<file path="src/rtl/traffic_pkg.sv">
// Shared types and constants for the roadside sensor front end.
package traffic_pkg;
  localparam int DEFAULT_NUM_LANES = 4;
  localparam int DENSITY_W         = 3;
  localparam logic [DENSITY_W-1:0] DENSITY_MAX = 3'd7;

  typedef logic [DENSITY_W-1:0] density_t;
  typedef enum logic [1:0] {IDLE, CONFIRM, ACTIVE, HOLD} emerg_state_e;

  // Count plus an optional event, pinned at DENSITY_MAX instead of wrapping.
  function automatic density_t sat_inc(density_t c, logic inc);
    return (inc && (c != DENSITY_MAX)) ? density_t'(c + 1'b1) : c;
  endfunction
endpackage

</file>
<file path="src/rtl/traffic_lane_sensor.sv">
// One lane: input synchronisers, IR debounce with per-window vehicle count,
// and the siren confirm/hold state machine.
module traffic_lane_sensor
  import traffic_pkg::*;
#(
  parameter int DEBOUNCE_CYCLES = 16,
  parameter int EMERG_CONFIRM   = 64,
  parameter int EMERG_HOLD      = 500
) (
  input  logic     clk,
  input  logic     reset,
  input  logic     ir_raw,
  input  logic     sound_raw,
  input  logic     window_wrap,
  output density_t density,
  output logic     emergency
);
  localparam int DB_W   = $clog2(DEBOUNCE_CYCLES + 1);
  localparam int EM_MAX = (EMERG_CONFIRM > EMERG_HOLD) ? EMERG_CONFIRM : EMERG_HOLD;
  localparam int EM_W   = $clog2(EM_MAX + 1);

  logic [1:0] ir_sync, snd_sync;
  logic       ir_s, snd_s;
  assign ir_s  = ir_sync[1];
  assign snd_s = snd_sync[1];

  always_ff @(posedge clk or posedge reset) begin
    if (reset) begin
      ir_sync  <= '0;
      snd_sync <= '0;
    end else begin
      ir_sync  <= {ir_sync[0], ir_raw};
      snd_sync <= {snd_sync[0], sound_raw};
    end
  end

  logic [DB_W-1:0] db_cnt;
  logic            ir_deb, deb_flip, veh_evt;
  assign deb_flip = (ir_s != ir_deb) && (db_cnt == DB_W'(DEBOUNCE_CYCLES - 1));
  assign veh_evt  = deb_flip && ir_s;

  always_ff @(posedge clk or posedge reset) begin
    if (reset) begin
      db_cnt <= '0;
      ir_deb <= 1'b0;
    end else if (ir_s == ir_deb) begin
      db_cnt <= '0;
    end else if (deb_flip) begin
      db_cnt <= '0;
      ir_deb <= ir_s;
    end else begin
      db_cnt <= db_cnt + 1'b1;
    end
  end

  // density is the value this window closes with, so a wrap-cycle event is included.
  density_t veh_cnt;
  assign density = sat_inc(veh_cnt, veh_evt);

  always_ff @(posedge clk or posedge reset) begin
    if (reset) veh_cnt <= '0;
    else       veh_cnt <= window_wrap ? '0 : density;
  end

  emerg_state_e    state, state_nx;
  logic [EM_W-1:0] ctr, ctr_nx;

  always_ff @(posedge clk or posedge reset) begin
    if (reset) begin
      state     <= IDLE;
      ctr       <= '0;
      emergency <= 1'b0;
    end else begin
      state     <= state_nx;
      ctr       <= ctr_nx;
      emergency <= (state_nx == ACTIVE) || (state_nx == HOLD);
    end
  end

  always_comb begin
    state_nx = state;
    ctr_nx   = ctr;
    unique case (state)
      IDLE:
        if (snd_s) begin
          state_nx = (EMERG_CONFIRM == 1) ? ACTIVE : CONFIRM;
          ctr_nx   = EM_W'(1);
        end
      CONFIRM:
        if (!snd_s) begin
          state_nx = IDLE;
          ctr_nx   = '0;
        end else begin
          ctr_nx = ctr + 1'b1;
          if (ctr == EM_W'(EMERG_CONFIRM - 1)) state_nx = ACTIVE;
        end
      ACTIVE:
        if (!snd_s) begin
          state_nx = (EMERG_HOLD == 1) ? IDLE : HOLD;
          ctr_nx   = EM_W'(1);
        end
      HOLD:
        if (snd_s) begin
          state_nx = ACTIVE;
        end else if (ctr == EM_W'(EMERG_HOLD - 1)) begin
          state_nx = IDLE;
          ctr_nx   = '0;
        end else begin
          ctr_nx = ctr + 1'b1;
        end
      default: begin
        state_nx = IDLE;
        ctr_nx   = '0;
      end
    endcase
  end
endmodule

</file>
<file path="src/rtl/traffic_sensor_frontend.sv">
// Sensor front end: per-lane conditioning plus the shared sampling window that
// publishes IR density words and a one-cycle sample_valid strobe.
module traffic_sensor_frontend
  import traffic_pkg::*;
#(
  parameter int NUM_LANES       = DEFAULT_NUM_LANES,
  parameter int DEBOUNCE_CYCLES = 16,
  parameter int WINDOW_CYCLES   = 1000,
  parameter int EMERG_CONFIRM   = 64,
  parameter int EMERG_HOLD      = 500
) (
  input  logic                           clk,
  input  logic                           reset,
  input  logic [NUM_LANES-1:0]           ir_raw,
  input  logic [NUM_LANES-1:0]           sound_raw,
  output logic [DENSITY_W*NUM_LANES-1:0] IR_sensors,
  output logic [NUM_LANES-1:0]           sound_sensors,
  output logic                           sample_valid
);
  localparam int WIN_W = $clog2(WINDOW_CYCLES);

  logic [WIN_W-1:0]            win_cnt;
  logic                        window_wrap;
  density_t [NUM_LANES-1:0]    lane_density;

  assign window_wrap = (win_cnt == WIN_W'(WINDOW_CYCLES - 1));

  always_ff @(posedge clk or posedge reset) begin
    if (reset) win_cnt <= '0;
    else       win_cnt <= window_wrap ? '0 : win_cnt + 1'b1;
  end

  for (genvar i = 0; i < NUM_LANES; i++) begin : g_lane
    traffic_lane_sensor #(
      .DEBOUNCE_CYCLES (DEBOUNCE_CYCLES),
      .EMERG_CONFIRM   (EMERG_CONFIRM),
      .EMERG_HOLD      (EMERG_HOLD)
    ) u_lane (
      .clk         (clk),
      .reset       (reset),
      .ir_raw      (ir_raw[i]),
      .sound_raw   (sound_raw[i]),
      .window_wrap (window_wrap),
      .density     (lane_density[i]),
      .emergency   (sound_sensors[i])
    );
  end

  always_ff @(posedge clk or posedge reset) begin
    if (reset) begin
      IR_sensors   <= '0;
      sample_valid <= 1'b0;
    end else begin
      sample_valid <= window_wrap;
      if (window_wrap) IR_sensors <= lane_density;
    end
  end
endmodule

</file>
<file path="config.mk">
export PLATFORM = asap7
export DESIGN_NAME = traffic_sensor_frontend
export DESIGN_NICKNAME = d
export VERILOG_FILES = /design/src/rtl/traffic_pkg.sv /design/src/rtl/traffic_lane_sensor.sv /design/src/rtl/traffic_sensor_frontend.sv
export SDC_FILE = /design/constraint.sdc
export NUM_CORES = 1
export LEC_CHECK = 0
export BUFFER_PORTS_ARGS = -buffer_cell BUFx2_ASAP7_75t_R
export CORE_UTILIZATION = 30
export CORNER = BC
export CTS_BUF_LIST = BUFx2_ASAP7_75t_R BUFx4_ASAP7_75t_R BUFx8_ASAP7_75t_R
export DETAILED_ROUTE_END_ITERATION = 10
export HOLD_SLACK_MARGIN = 3.0
export SLEW_MARGIN = 20
export SYNTH_ARGS = -nofsm -noshare
export SYNTH_HDL_FRONTEND = slang
export SYNTH_SLANG_ARGS = --single-unit
</file>
<file path="constraint.sdc">
# times in ps, capacitances in fF
create_clock -name clk -period 276 [get_ports clk]
set_input_delay 0 -clock clk [delete_from_list [all_inputs] [get_ports clk]]
set_output_delay 0 -clock clk [all_outputs]
set_load 2 [all_outputs]
</file>
==> impl_summary.md, run 1 <==
Run status
The flow ran to the end, and the final reports show no timing, DRC or antenna violations.

Route
The mean number of vias per cell is 6.22. Detailed routing inserted a total of 5,372 vias. The final antenna-violating net count is 0. After the first detailed-routing iteration, the DRC count stood at 103.

After detailed routing, the number of remaining DRC violations is 0. The total routed wirelength is 1310 um. The number of iterations in the first detailed-routing pass is 4. The topmost layer with routed signal wires is M5. The M4 routed wirelength is about 64 um. After detailed routing, the M3 layer carries approximately 630 um of wire. After detailed routing, the average wire length per cell comes to 1.51 um. The detailed router put a total of 573 um of wire on M2.

Placed design
The final weighted congestion in routability-driven placement is 0.527. The quantity of I/O buffers inserted on ports is 26. The HPWL after detailed placement is 869 um.

STA
Measured against its own limit, the worst slew margin works out to 57.9%. Setup repair after global routing left no endpoint under its margin. Based on the critical path, the design can be clocked at up to 4310 MHz.

The clock skew after layout is 4.68 ps. The number of endpoints failing setup at the final stage is 0. Subtracting the final worst setup slack from the clock period gives 232 ps. Summed over all failing endpoints, the final setup total negative slack is 0 ps.

The hold violation count in the final report came to 0. The share of the clock period used by the worst path after layout is 84.0%. The number of pins with negative max-slew slack in the final report is 0. At the pin with the least slew margin, the transition time is ~130 ps. The worst hold-check slack is around 11 ps.

Clock tree
The number of buffers inserted during clock tree synthesis is 17. The H-tree depth reported by CTS is 4. The clock tree from TritonCTS is done. Buffers added to address setup during post-CTS repair amount to 0.

The clock sink count is 119. The latest clock arrival within the worst-skew pair is 59 ps. The cell at the root of the clock tree is BUFx4.

The clock transition at the register clock pins on the worst setup and hold paths after CTS is 15 ps. The largest buffer count on any clock path is 2. In this run, post-CTS repair resized a total of 0 instances.

Hold path
The number of cells traversed by the worst hold path is 7. The worst hold path begins at sound_raw[3]. The hold path endpoint is g_lane[3].u_lane.snd_sync[0]. The min-delay analysis places its worst path in the category primary input to register.

Cells and area
The number of antenna repair diodes is 0. The fraction of final layout cells with drive strength greater than 1 is 29.4%. After the last flow step, the layout net total stands at 739. The area overhead of the layout relative to synthesis is 21.3%.

Counting the fill cells in the layout gives about 1,400. For this run, the share of the core covered by cells in the final layout is 37.1%.

Setup path
The depth of the worst register-to-register path is 5. The terminus of the critical flop-to-flop path is IR_sensors[11]. STA classifies the critical path endpoint as a register. The data required time of the critical path is roughly 320 ps. The worst setup path is of the register to register kind. The data arrival time of the worst path is 275 ps.

Along the worst path, the maximum fanout reaches 11. The setup slack of the worst register-to-register path is 44 ps. STA classifies the critical path startpoint as a register.

The startpoint identified for the worst register-to-register timing path is win_cnt[0].

Global route
After global routing the overflow that remains totals 0. Across every metal layer, demand over resource in global routing totals 4.88%. The first global-routing pass estimated 2230 um of wire.

The largest net degree at the start of global routing is 40. The number of global-route vias before repair came to 4,903.

Synthesis
After synthesis, the most frequently instantiated cells are DFFASRHQNx1 (119), INVx1 (55), AND3x1 (46). The area fraction of the dominant cell type after synthesis is 53.7%. The gate count after technology mapping is about 530. The register bit count reported by yosys is 119.

In the post-synthesis netlist, the biggest area contributors are DFFASRHQNx1 (54%), AND3x1 (4.8%), OAI21x1 (4.2%). Dividing the synthesized area by the synthesized cell count gives 0.159 um^2. Among all flip-flop cells after synthesis, the most frequent one is DFFASRHQNx1. The library cell occupying the most area in the post-synthesis netlist is DFFASRHQNx1.

The number of library cell types mapped by synthesis is 30. The count of warnings emitted by yosys is 1. After synthesis the cells add up to 84.1 um^2. By instance count, the leading cell after synthesis is DFFASRHQNx1. The share of synthesized registers carrying an async set or reset is 100%. The share of the Yosys chip area taken by registers is 53.7%.

Floorplan
The floorplan row count is roughly 60. The total core area is around 270 um^2. The floorplan die area is around 350 um^2. The top-level port count is 27. The effective utilization at floorplan is 30.6%. The x dimension of the die is 18.7 um.

The vertical extent of the die is 18.7 um.

Job
The tool flagged a number of max-cap violations equal to 0.

Pwr
Power spread over the standard cell area amounts to 11,700 nW/um^2. The analysis attributes to cell leakage a power of between 40 and 50 nW. The worst voltage drop across the vdd grid is 4.11 mV.
==> worst max-delay path by stage <==
stage                     cells after the start        endpoint        from  slack, ps
after floorplan                               1   IR_sensors[0]       reset         55
after global routing                          5  IR_sensors[11]  win_cnt[0]         36
after detailed placement                      5  IR_sensors[11]  win_cnt[0]         48
after global placement                        5  IR_sensors[11]  win_cnt[0]         50
after CTS                                     5  IR_sensors[11]  win_cnt[0]         43
final                                         5  IR_sensors[11]  win_cnt[0]         44
==> layout by cell type, fill, tap and decap left out, drive strengths merged, types with 10 or more instances in the layout <==
| cell type | n |
|---|---|
| DFFASRHQN | 119 |
| TIEHI | 119 |
| BUF | 102 |
| INV | 69 |
| AND3 | 46 |
| AND2 | 37 |
| OR3 | 37 |
| OAI21 | 30 |
| NAND2 | 29 |
| OR4 | 29 |
| NOR2 | 22 |
| XOR2 | 21 |
| OR5 | 14 |
| AO21 | 10 |
| OA21 | 10 |
==> registers in the layout, indices dropped and copies added (netlist names) <==
name	cells
g_lane.u_lane.ir_sync	8
g_lane.u_lane.emergency	4
sample_valid	1
win_cnt	10
g_lane.u_lane.ir_deb	4
g_lane.u_lane.veh_cnt	12
IR_sensors	12
g_lane.u_lane.ctr	36
g_lane.u_lane.state	4
g_lane.u_lane.snd_sync	8
g_lane.u_lane.db_cnt	20
==> cell type report <==
| cell class | instances | area [um^2] | area share (%) |
|---|---|---|---|
| sequential | 119 | 45.1 | 44.2 |
| multi-input combinational | 331 | 34.7 | 34.0 |
| timing repair buffer | 84 | 6.36 | 6.23 |
| tie | 119 | 5.21 | 5.11 |
| tap | 122 | 3.56 | 3.49 |
| clock buffer | 18 | 3.08 | 3.02 |
| inverter | 57 | 2.58 | 2.53 |
| clock inverter | 13 | 1.40 | 1.37 |
==> cells by family after synthesis <==
group | count (synthesis) | synth area share, %
xor+xnor | 25 | 4.77
compound gates | 81 | 11.9
flops | 119 | 53.7
simple gates | 225 | 24.5
buf+inv | 78 | 5.06
other cells | 1 | 0.0520
==> metal layers <==
metal	up-vias	GRT usage [%]
M1	2095	-
M2	3117	11.6
M3	129	9.10
M4	31	1.63
M5	0	1.77
M6	0	0
M7	-	0
==> power by group <==
| group | total (mW) | internal (mW) | leakage (nW) | switching [mW] |
|---|---|---|---|---|
| clock network | 0.608 | 0.318 | 3.57 | 0.289 |
| logic | 0.119 | 0.0587 | 30.2 | 0.0601 |
| registers | 0.461 | 0.431 | 12.6 | 0.0302 |
==> critical path, cell delays in order, from the launching register on <==
cell	delay (ps)
DFFASRHQNx1	54
OR3x1	39
OR5x1	65
BUFx3	31
NAND2x1	9
OA21x2	17
==> stage by stage <==
stage | area, um^2 | std cells | worst slack [ps] | power (mW)
after detailed placement | 93.5 | 778 | 48.4 | 0.573
final | 102 | 863 | 44.1 | 1.19
after floorplan | 89.2 | 647 | 55.5 | 0.564
after global routing | 102 | 863 | 36.1 | 1.23
after global placement | 93.5 | 778 | 50.4 | 0.573
after CTS | 102 | 863 | 43.4 | 1.20
==> repair_timing <==
item	in CTS	in global routing
endpoints found under the hold margin	66	0
hold buffers	54	0
setup endpoints to repair	0	0
Power figures use the tool's default switching activity.
==> run 2, diff against run 1 <==
==> constraint.sdc (replaced) <==
# times in ps, capacitances in fF
create_clock -name clk -period 190 [get_ports clk]
set_input_delay 0 -clock clk [delete_from_list [all_inputs] [get_ports clk]]
set_output_delay 0 -clock clk [all_outputs]
set_load 2 [all_outputs]
==> run 2 against run 1 <==
  * Clock power grew 42%
  * Cell count grew 8.3%
  * Sequential cell count unchanged
==> impl_summary.md, run 2 (synthesis gave the netlist of run 1 again) <==
Placed design
The area after detailed placement is 99.9 um^2 (was 93.5 um^2). The final weighted congestion in routability-driven placement was 0.549 (was 0.527). The HPWL after detailed placement came to 970 um (was 869 um). The worst setup slack after placement is 5.91 ps (was 48.4 ps). The number of placed cells counting well taps was 849 (was 778). The quantity of I/O buffers inserted on ports is 26 (unchanged).

Job
The number of max-capacitance violations reported is 0 (unchanged).

Setup path
The critical path capture point type is a register (unchanged). The maximum cell stage delay along the critical path is 44 ps (was 65 ps). The path type of the worst setup path is register to register (unchanged). The cell family with the largest share of critical-path delay is simple AND/OR/NAND/NOR gates (unchanged). The launch point of the critical path was g_lane[3].u_lane.ctr[7] (was win_cnt[0]). The highest fanout seen on the critical path is 6 (was 11). The data required time of the critical path is 241 ps (was 319 ps).

The combined buffer and inverter count along the critical path is 1 (unchanged). Crit path cell chain: OR4x2, OR4x1, AO32x1, BUFx3, AND2x2 (was OR3x1, OR5x1, BUFx3, NAND2x1, OA21x2). The data arrival time of the worst path is 237 ps (was 275 ps). The reg-to-reg startpoint is g_lane[3].u_lane.ctr[7] (was win_cnt[0]). The sort of element at the start of the critical path is a register (unchanged). The slowest stage cell on the critical path is DFFASRHQNx1 (was OR5x1).

Floorplan
The top-level port count was 27 (unchanged). The total core area is 275 um^2 (unchanged). The vertical extent of the die came to 18.7 um (unchanged). The floorplan die area is 351 um^2 (unchanged). The effective utilization at floorplan is 30.6% (unchanged). The x dimension of the die is 18.7 um (unchanged).

The floorplan row count is 61 (unchanged).

Global route
The all-layer global routing usage is 5.15% (was 4.88%). The largest net degree at the start of global routing came to 29 (was 40). The remaining global-route overflow is 0 (unchanged). The wire length of the first global-routing pass is 2370 um (was 2230 um). The number of global-route vias before repair is 5,285 (was 4,903).

STA
The clock skew after layout is 3.79 ps (was 4.68 ps). The worst hold-check slack is 11.0 ps (about the same). The hold violation count in the final report is 0 (unchanged).

The number of pins with negative max-slew slack in the final report was 0 (unchanged). The maximum clock frequency is 5400 MHz (was 4310 MHz). The post-layout minimum cycle time came to 185 ps (was 232 ps). The post-layout worst setup margin was 4.73 ps (was 44.1 ps). RSZ-0062 raised after global routing: false (unchanged). The share of the clock period used by the worst path after layout is 97.5% (was 84.0%). The measured slew at the worst slew-check pin was 65.2 ps (was 135 ps). The sum of negative setup slack is 0 ps (unchanged). The number of endpoints failing setup at the final stage is 0 (unchanged). The relative max-transition margin is 79.6% (was 57.9%).

Pwr
The combinational power share was 12.7% (was 10.0%). The clock group share of total power is 49.7% (was 51.2%). The power density over cell area is 16,100 nW/um^2 (was 11,700 nW/um^2). The internal power is 1.18 mW (was 0.808 mW). The relative contribution of sequential cells to total power is 37.5% (was 38.8%). The static leakage is 55.2 nW (was 46.3 nW). The switching power of the nets came to 0.561 mW (was 0.380 mW). The worst voltage drop across the vdd grid is 5.42 mV (was 4.11 mV). The switching share of power came to 32.2% (was 31.9%).

Cells and area
The total non-filler cell area in the finished layout is 108 um^2 (was 102 um^2). Most used cells in the layout excluding fill and tap cells: DFFASRHQNx1 (119), TIEHIx1 (119), BUFx2 (80) (unchanged). The layout filler cell count is 1,386 (was 1,353). The number of antenna repair diodes came to 0 (unchanged).

The number of flip-flops in the largest register was 36 (unchanged). The final-stage net count is 810 (was 739). The fraction of final layout cells with drive strength greater than 1 was 35.9% (was 29.4%).

Top Registers: g_lane.u_lane.ctr: 36 flops, g_lane.u_lane.db_cnt: 20 flops (unchanged). The most flop-heavy register is g_lane.u_lane.ctr (unchanged). The area overhead of the layout relative to synthesis is 28.7% (was 21.3%). The non-filler instance count after layout was 935 (was 863).

Route
The final antenna-violating net count came to 0 (unchanged). The routed wirelength normalized by instance count was 1.48 um (was 1.51 um). The mean number of vias per cell is 6.01 (was 6.22). The initial DRC count is 254 (was 103).

The number of iterations in the first detailed-routing pass was 4 (unchanged). The residual DRC count is 0 (unchanged). The total routed wirelength is 1390 um (was 1310 um).

The total number of vias is 5,618 (was 5,372).

Run status
Run status: finished clean (unchanged).

Clock tree
The latest clock arrival within the worst-skew pair is 58 ps (was 59 ps). The clock transition at the register clock pins on the worst setup and hold paths after CTS was 13 ps (was 15 ps). The H-tree depth reported by CTS is 4 (unchanged). The cell at the root of the clock tree is BUFx4 (unchanged). The largest buffer count on any clock path came to 2 (unchanged). The clock tree from TritonCTS is done (unchanged). The number of buffers inserted during clock tree synthesis is 17 (unchanged). The clock sink count is 119 (unchanged).

Hold path
The worst hold-check path type is primary input to register (unchanged). The startpoint of the tightest hold check path is ir_raw[2] (was sound_raw[3]).
==> run 2: power by group through the flow <==
stage	Combinational, mW	Sequential, mW	Clock, mW
after floorplan	0.143	0.675	0
after global placement	0.197	0.667	0
after detailed placement	0.198	0.667	0
after CTS	0.222	0.654	0.883
after global routing	0.234	0.656	0.913
final	0.222	0.653	0.866
==> run 2: per-layer routing <==
| metal | vias up | track usage (%) | wire [um] |
|---|---|---|---|
| M7 | - | 0 | 0 |
| M1 | 2238 | - | - |
| M3 | 171 | 10.0 | 685 |
| M5 | 0 | 1.86 | 37 |
| M4 | 37 | 1.35 | 70 |
| M2 | 3172 | 12.1 | 594 |
| M6 | 0 | 0 | 0 |
==> run 2: area by class of cell <==
class                   count  area [um^2]  area share [%]
flip-flops and latches    119         45.1            41.7
multi-input cells         331         34.7            32.1
repair buffers            155         12.6            11.7
tie cells                 119         5.21            4.81
well taps                 122         3.56            3.29
clock buffers              18         2.97            2.75
inverters                  57         2.61            2.41
clock inverters            14         1.40            1.29
==> run 2: worst paths after layout <==
kind / depth (start not counted) / slack, ps / end
max in group asynchronous: 7 / 147 / g_lane[1].u_lane.veh_cnt[0]
min in group asynchronous: 7 / 12 / IR_sensors[4]
max reg2reg: 5 / 5 / g_lane[3].u_lane.ctr[4]
min: 7 / 11 / g_lane[2].u_lane.ir_sync[0]
max: 5 / 5 / g_lane[3].u_lane.ctr[4]
min reg2reg: 1 / 28 / g_lane[3].u_lane.ir_sync[1]
==> run 2: metrics by stage <==
step | total power, mW | utilization, %
2_1_floorplan | 0.818 | -
3_3_place_gp | 0.864 | 36.3
3_5_place_dp | 0.865 | 36.3
4_1_cts | 1.76 | 39.3
5_1_grt | 1.80 | 39.4
6_report | 1.74 | 39.4
==> run 2: worst reg2reg max path, delay by kind of cell (launching register included) <==
kind	cells	stage delay, ps
flip-flops	1	44
AND/OR/NAND/NOR	3	80
buffers and inverters	1	22
AO/OA/AOI/OAI	1	35
==> run 2: repair_timing <==
item                                    4_1_cts  5_1_grt
hold endpoints to repair                    127        0
setup buffers                                 0        1
endpoints found under the setup margin        0        3
gates resized for setup                       0        1
hold buffers                                 53        0
==> run 3, diff against run 2 <==
--- a/config.mk
+++ b/config.mk
@@ -5,6 +5,7 @@
 export SDC_FILE = /design/constraint.sdc
 export NUM_CORES = 1
 export LEC_CHECK = 0
+export ABC_AREA = 1
 export BUFFER_PORTS_ARGS = -buffer_cell BUFx2_ASAP7_75t_R
 export CORE_UTILIZATION = 30
 export CORNER = BC
==> run 3 against run 2 <==
  * Register-to-register slack gained 2 ps
  * Power grew 20%
  * Synthesized area grew 11%
  * Die area grew 9.5%
  * Design area grew 5.8%
  * Sequential cell count is the same
  * Setup slack gained 2.1 ps
  * Critical path type unchanged
==> impl_summary.md, run 3 <==
Cells and area
Top Registers: g_lane.u_lane.ctr: 36 flops, g_lane.u_lane.db_cnt: 20 flops (unchanged). Most used cells in the layout excluding fill and tap cells: DFFASRHQNx1 (119), TIEHIx1 (119), INVx1 (96) (was DFFASRHQNx1 (119), TIEHIx1 (119), BUFx2 (80)). The number of antenna repair diodes was 0 (unchanged). The area overhead of the layout relative to synthesis is 23.0% (was 28.7%).

The most flop-heavy register is g_lane.u_lane.ctr (unchanged). The fraction of final layout cells with drive strength greater than 1 came to 27.4% (was 35.9%). The layout filler cell count is 1,503 (was 1,386). The number of flip-flops in the largest register is 36 (unchanged). The final-stage net count is 887 (was 810).

Pwr
The clock group share of total power came to 41.6% (was 49.7%). The worst voltage drop across the vdd grid is 4.80 mV (was 5.42 mV). The internal power came to 1.38 mW (was 1.18 mW). The static leakage is 55.8 nW (was 55.2 nW).

The switching power of the nets is 0.707 mW (was 0.561 mW). The relative contribution of sequential cells to total power is 35.0% (was 37.5%). The combinational power share was 23.4% (was 12.7%). The switching share of power came to 33.8% (was 32.2%). The power density over cell area came to 18,300 nW/um^2 (was 16,100 nW/um^2).

Synthesis
Most used standard cells in the synthesized netlist: DFFASRHQNx1 (119), INVx1 (97), NAND2x1 (85) (was DFFASRHQNx1 (119), INVx1 (55), AND3x1 (46)). The mean cell area of the mapped netlist is 0.148 um^2 (was 0.159 um^2). The sequential element share of the synthesized area was 48.5% (was 53.7%).

Synth area leaders: DFFASRHQNx1 (48%), NAND2x1 (8.0%), NOR2x1 (7.3%) (was DFFASRHQNx1 (54%), AND3x1 (4.8%), OAI21x1 (4.2%)). The area fraction of the dominant cell type after synthesis came to 48.5% (was 53.7%). The count of warnings emitted by yosys is 1 (unchanged). The share of synthesized registers carrying an async set or reset is 100% (unchanged). The post-synthesis instance area is 93.0 um^2 (was 84.1 um^2). The most frequent cell after synthesis was DFFASRHQNx1 (unchanged). The library cell occupying the most area in the post-synthesis netlist is DFFASRHQNx1 (unchanged). The number of library cell types mapped by synthesis is 34 (was 30). The most used flip-flop cell after synthesis is DFFASRHQNx1 (unchanged). The gate count after technology mapping is 630 (was 529). The register bit count reported by yosys was 119 (unchanged).

STA
The post-layout minimum cycle time is 183 ps (was 185 ps). RSZ-0062 raised after global routing: false (unchanged). The share of the clock period used by the worst path after layout is 96.4% (was 97.5%). The sum of negative setup slack is 0 ps (unchanged).

The number of endpoints failing setup at the final stage was 0 (unchanged). The number of pins with negative max-slew slack in the final report was 0 (unchanged). The relative max-transition margin is 67.1% (was 79.6%). The worst hold-check slack was 12.0 ps (was 11.0 ps).

The maximum clock frequency was 5460 MHz (was 5400 MHz). The clock skew after layout is 3.81 ps (was 3.79 ps). The measured slew at the worst slew-check pin came to 105 ps (was 65.2 ps). The hold violation count in the final report came to 0 (unchanged).

Clock tree
The clock transition at the register clock pins on the worst setup and hold paths after CTS came to 13 ps (about the same). The latest clock arrival within the worst-skew pair was 58 ps (about the same). The H-tree depth reported by CTS came to 4 (unchanged). The number of buffers inserted during clock tree synthesis is 17 (unchanged). The cell at the root of the clock tree was BUFx4 (unchanged).

The clock tree from TritonCTS is done (unchanged). The clock sink count is 119 (unchanged). The largest buffer count on any clock path was 2 (unchanged).

Route
The post-route M2 wirelength is 612 um (was 594 um). The residual DRC count is 0 (unchanged). The initial DRC count is 103 (was 254).

The total routed wirelength is 1360 um (was 1390 um). The M4 routed wirelength is 62 um (was 70 um). The mean number of vias per cell was 5.61 (was 6.01). The total number of vias is 5,692 (was 5,618). The number of iterations in the first detailed-routing pass was 3 (was 4). The routed wirelength normalized by instance count is 1.34 um (was 1.48 um).

The final antenna-violating net count is 0 (unchanged). The routed length on M3 came to 661 um (was 685 um).

Setup path
The terminus of the critical flop-to-flop path is g_lane[3].u_lane.ctr[2] (was g_lane[3].u_lane.ctr[4]). The critical path capture point type is a register (unchanged). The depth of the worst register-to-register path is 8 (was 5). The sort of element at the start of the critical path is a register (unchanged). The data required time of the critical path is 233 ps (was 241 ps).

Crit path cell chain: NAND2x2, NOR2x2, NOR2x2, INVx2, OR2x6, NOR2x2, NOR2x1, AND2x2 (was OR4x2, OR4x1, AO32x1, BUFx3, AND2x2). The path type of the worst setup path is register to register (unchanged). The maximum cell stage delay along the critical path is 57 ps (was 44 ps). The combined buffer and inverter count along the critical path was 1 (unchanged).

The setup slack of the worst register-to-register path is 7 ps (was 5 ps). The slowest stage cell on the critical path is DFFASRHQNx1 (unchanged). The highest fanout seen on the critical path is 7 (was 6). The data arrival time of the worst path is 226 ps (was 237 ps). The cell family with the largest share of critical-path delay was simple AND/OR/NAND/NOR gates (unchanged). The reg-to-reg startpoint was g_lane[3].u_lane.state[0] (was g_lane[3].u_lane.ctr[7]).

The dominant cell type by count on the critical path is NOR2x2.

Global route
The largest net degree at the start of global routing is 32 (was 29). The number of global-route vias before repair is 5,488 (was 5,285). The remaining global-route overflow is 0 (unchanged).

The wire length of the first global-routing pass was 2430 um (was 2370 um). The all-layer global routing usage is 4.74% (was 5.15%).

Hold path
The number of cells traversed by the worst hold path is 7 (unchanged). The worst hold-check path type is primary input to register (unchanged). The startpoint of the tightest hold check path is ir_raw[0] (was ir_raw[2]). The hold path endpoint is g_lane[0].u_lane.ir_sync[0] (was g_lane[2].u_lane.ir_sync[0]).

Floorplan
The floorplan row count is 64 (was 61). The vertical extent of the die is 19.6 um (was 18.7 um). The top-level port count is 27 (unchanged). The floorplan die area came to 385 um^2 (was 351 um^2). The effective utilization at floorplan is 30.7% (was 30.6%).

The x dimension of the die was 19.6 um (was 18.7 um). The total core area is 303 um^2 (was 275 um^2).

Run status
Run status: finished clean (unchanged).

Placed design
The HPWL after detailed placement is 980 um (was 970 um). The final weighted congestion in routability-driven placement was 0.540 (was 0.549). The quantity of I/O buffers inserted on ports is 26 (unchanged).

Job
The number of max-capacitance violations reported was 0 (unchanged).
-- run 3: changes by cell type after synthesis, moves of 18 or more --
cell	delta
OR4x1	-21
OR3x1	-34
AOI21x1	+18
AND2x2	-21
INVx1	+42
NAND2x1	+56
NOR2x1	+56
-- run 3: final cells by class --
| type | count | area [um^2] | area share (%) |
|---|---|---|---|
| clock inverters | 8 | 0.612 | 0.535 |
| tie cells | 119 | 5.21 | 4.55 |
| inverters | 105 | 4.80 | 4.19 |
| well taps | 128 | 3.73 | 3.26 |
| clock buffers | 21 | 3.50 | 3.06 |
| multi-input cells | 392 | 41.7 | 36.4 |
| flip-flops and latches | 119 | 45.1 | 39.4 |
| repair buffers | 123 | 9.78 | 8.55 |
-- run 3: worst max path at each step --
stage                               start                      end  depth (start not counted)
6_report        g_lane[3].u_lane.state[0]  g_lane[3].u_lane.ctr[2]                          8
5_1_grt        g_lane[1].u_lane.db_cnt[0]            IR_sensors[3]                          7
4_1_cts        g_lane[0].u_lane.emergency  g_lane[0].u_lane.ctr[5]                          6
3_5_place_dp   g_lane[0].u_lane.emergency  g_lane[0].u_lane.ctr[8]                          6
3_3_place_gp   g_lane[0].u_lane.emergency  g_lane[0].u_lane.ctr[8]                          6
2_1_floorplan                  win_cnt[0]               win_cnt[5]                          8
-- run 3: kinds of logic (layout without fill, tap and decap cells) --
group	after synthesis	in the layout	share of synthesized area [%]
flip-flops	119	119	48.5
other	1	119	0.0470
XOR/XNOR	23	23	4.00
AND/OR/NAND/NOR	275	275	29.3
AO/OA/AOI/OAI	94	94	11.5
buffers and inverters	118	257	6.68
-- run 3: tightest hold or removal path: stages --
cell   delay (ps)
BUFx2          10
BUFx2          12
BUFx2          12
BUFx2          12
BUFx2          12
BUFx2          12
BUFx2          12
-- run 3: power groups by stage --
stage / logic (mW) / registers (mW) / clock network (mW)
floorplan: 0.381 / 0.750 / 0
global placement: 0.464 / 0.746 / 0
detailed placement: 0.466 / 0.746 / 0
CTS: 0.490 / 0.733 / 0.886
global route: 0.517 / 0.736 / 0.920
finish: 0.489 / 0.732 / 0.869
-- run 3: what timing repair did --
action	in CTS	in global routing
gates resized for setup	0	1
endpoints found under the hold margin	87	0
setup buffers	0	2
endpoints found under the setup margin	0	13
hold buffers	53	0
-- run 3: metrics by stage --
stage / utilization [%] / instances / worst slack [ps] / instance area [um^2] / power [mW]
floorplan: - / 748 / 1.20 / 98.2 / 1.13
global placement: 35.0 / 931 / 5.65 / 106 / 1.21
detailed placement: 35.0 / 931 / 4.54 / 106 / 1.21
CTS: 37.7 / 1013 / 1.64 / 114 / 2.11
global route: 37.7 / 1015 / 0.359 / 114 / 2.17
finish: 37.7 / 1015 / 6.78 / 114 / 2.09
-- run 3: metal layers --
layer	GRT usage (%)	up-vias	share of wire [%]
M1	-	2327	-
M2	11.3	3219	45
M3	9.19	119	48
M4	1.53	27	4.5
M5	1.18	0	2.0
M6	0	0	0
M7	0	-	0
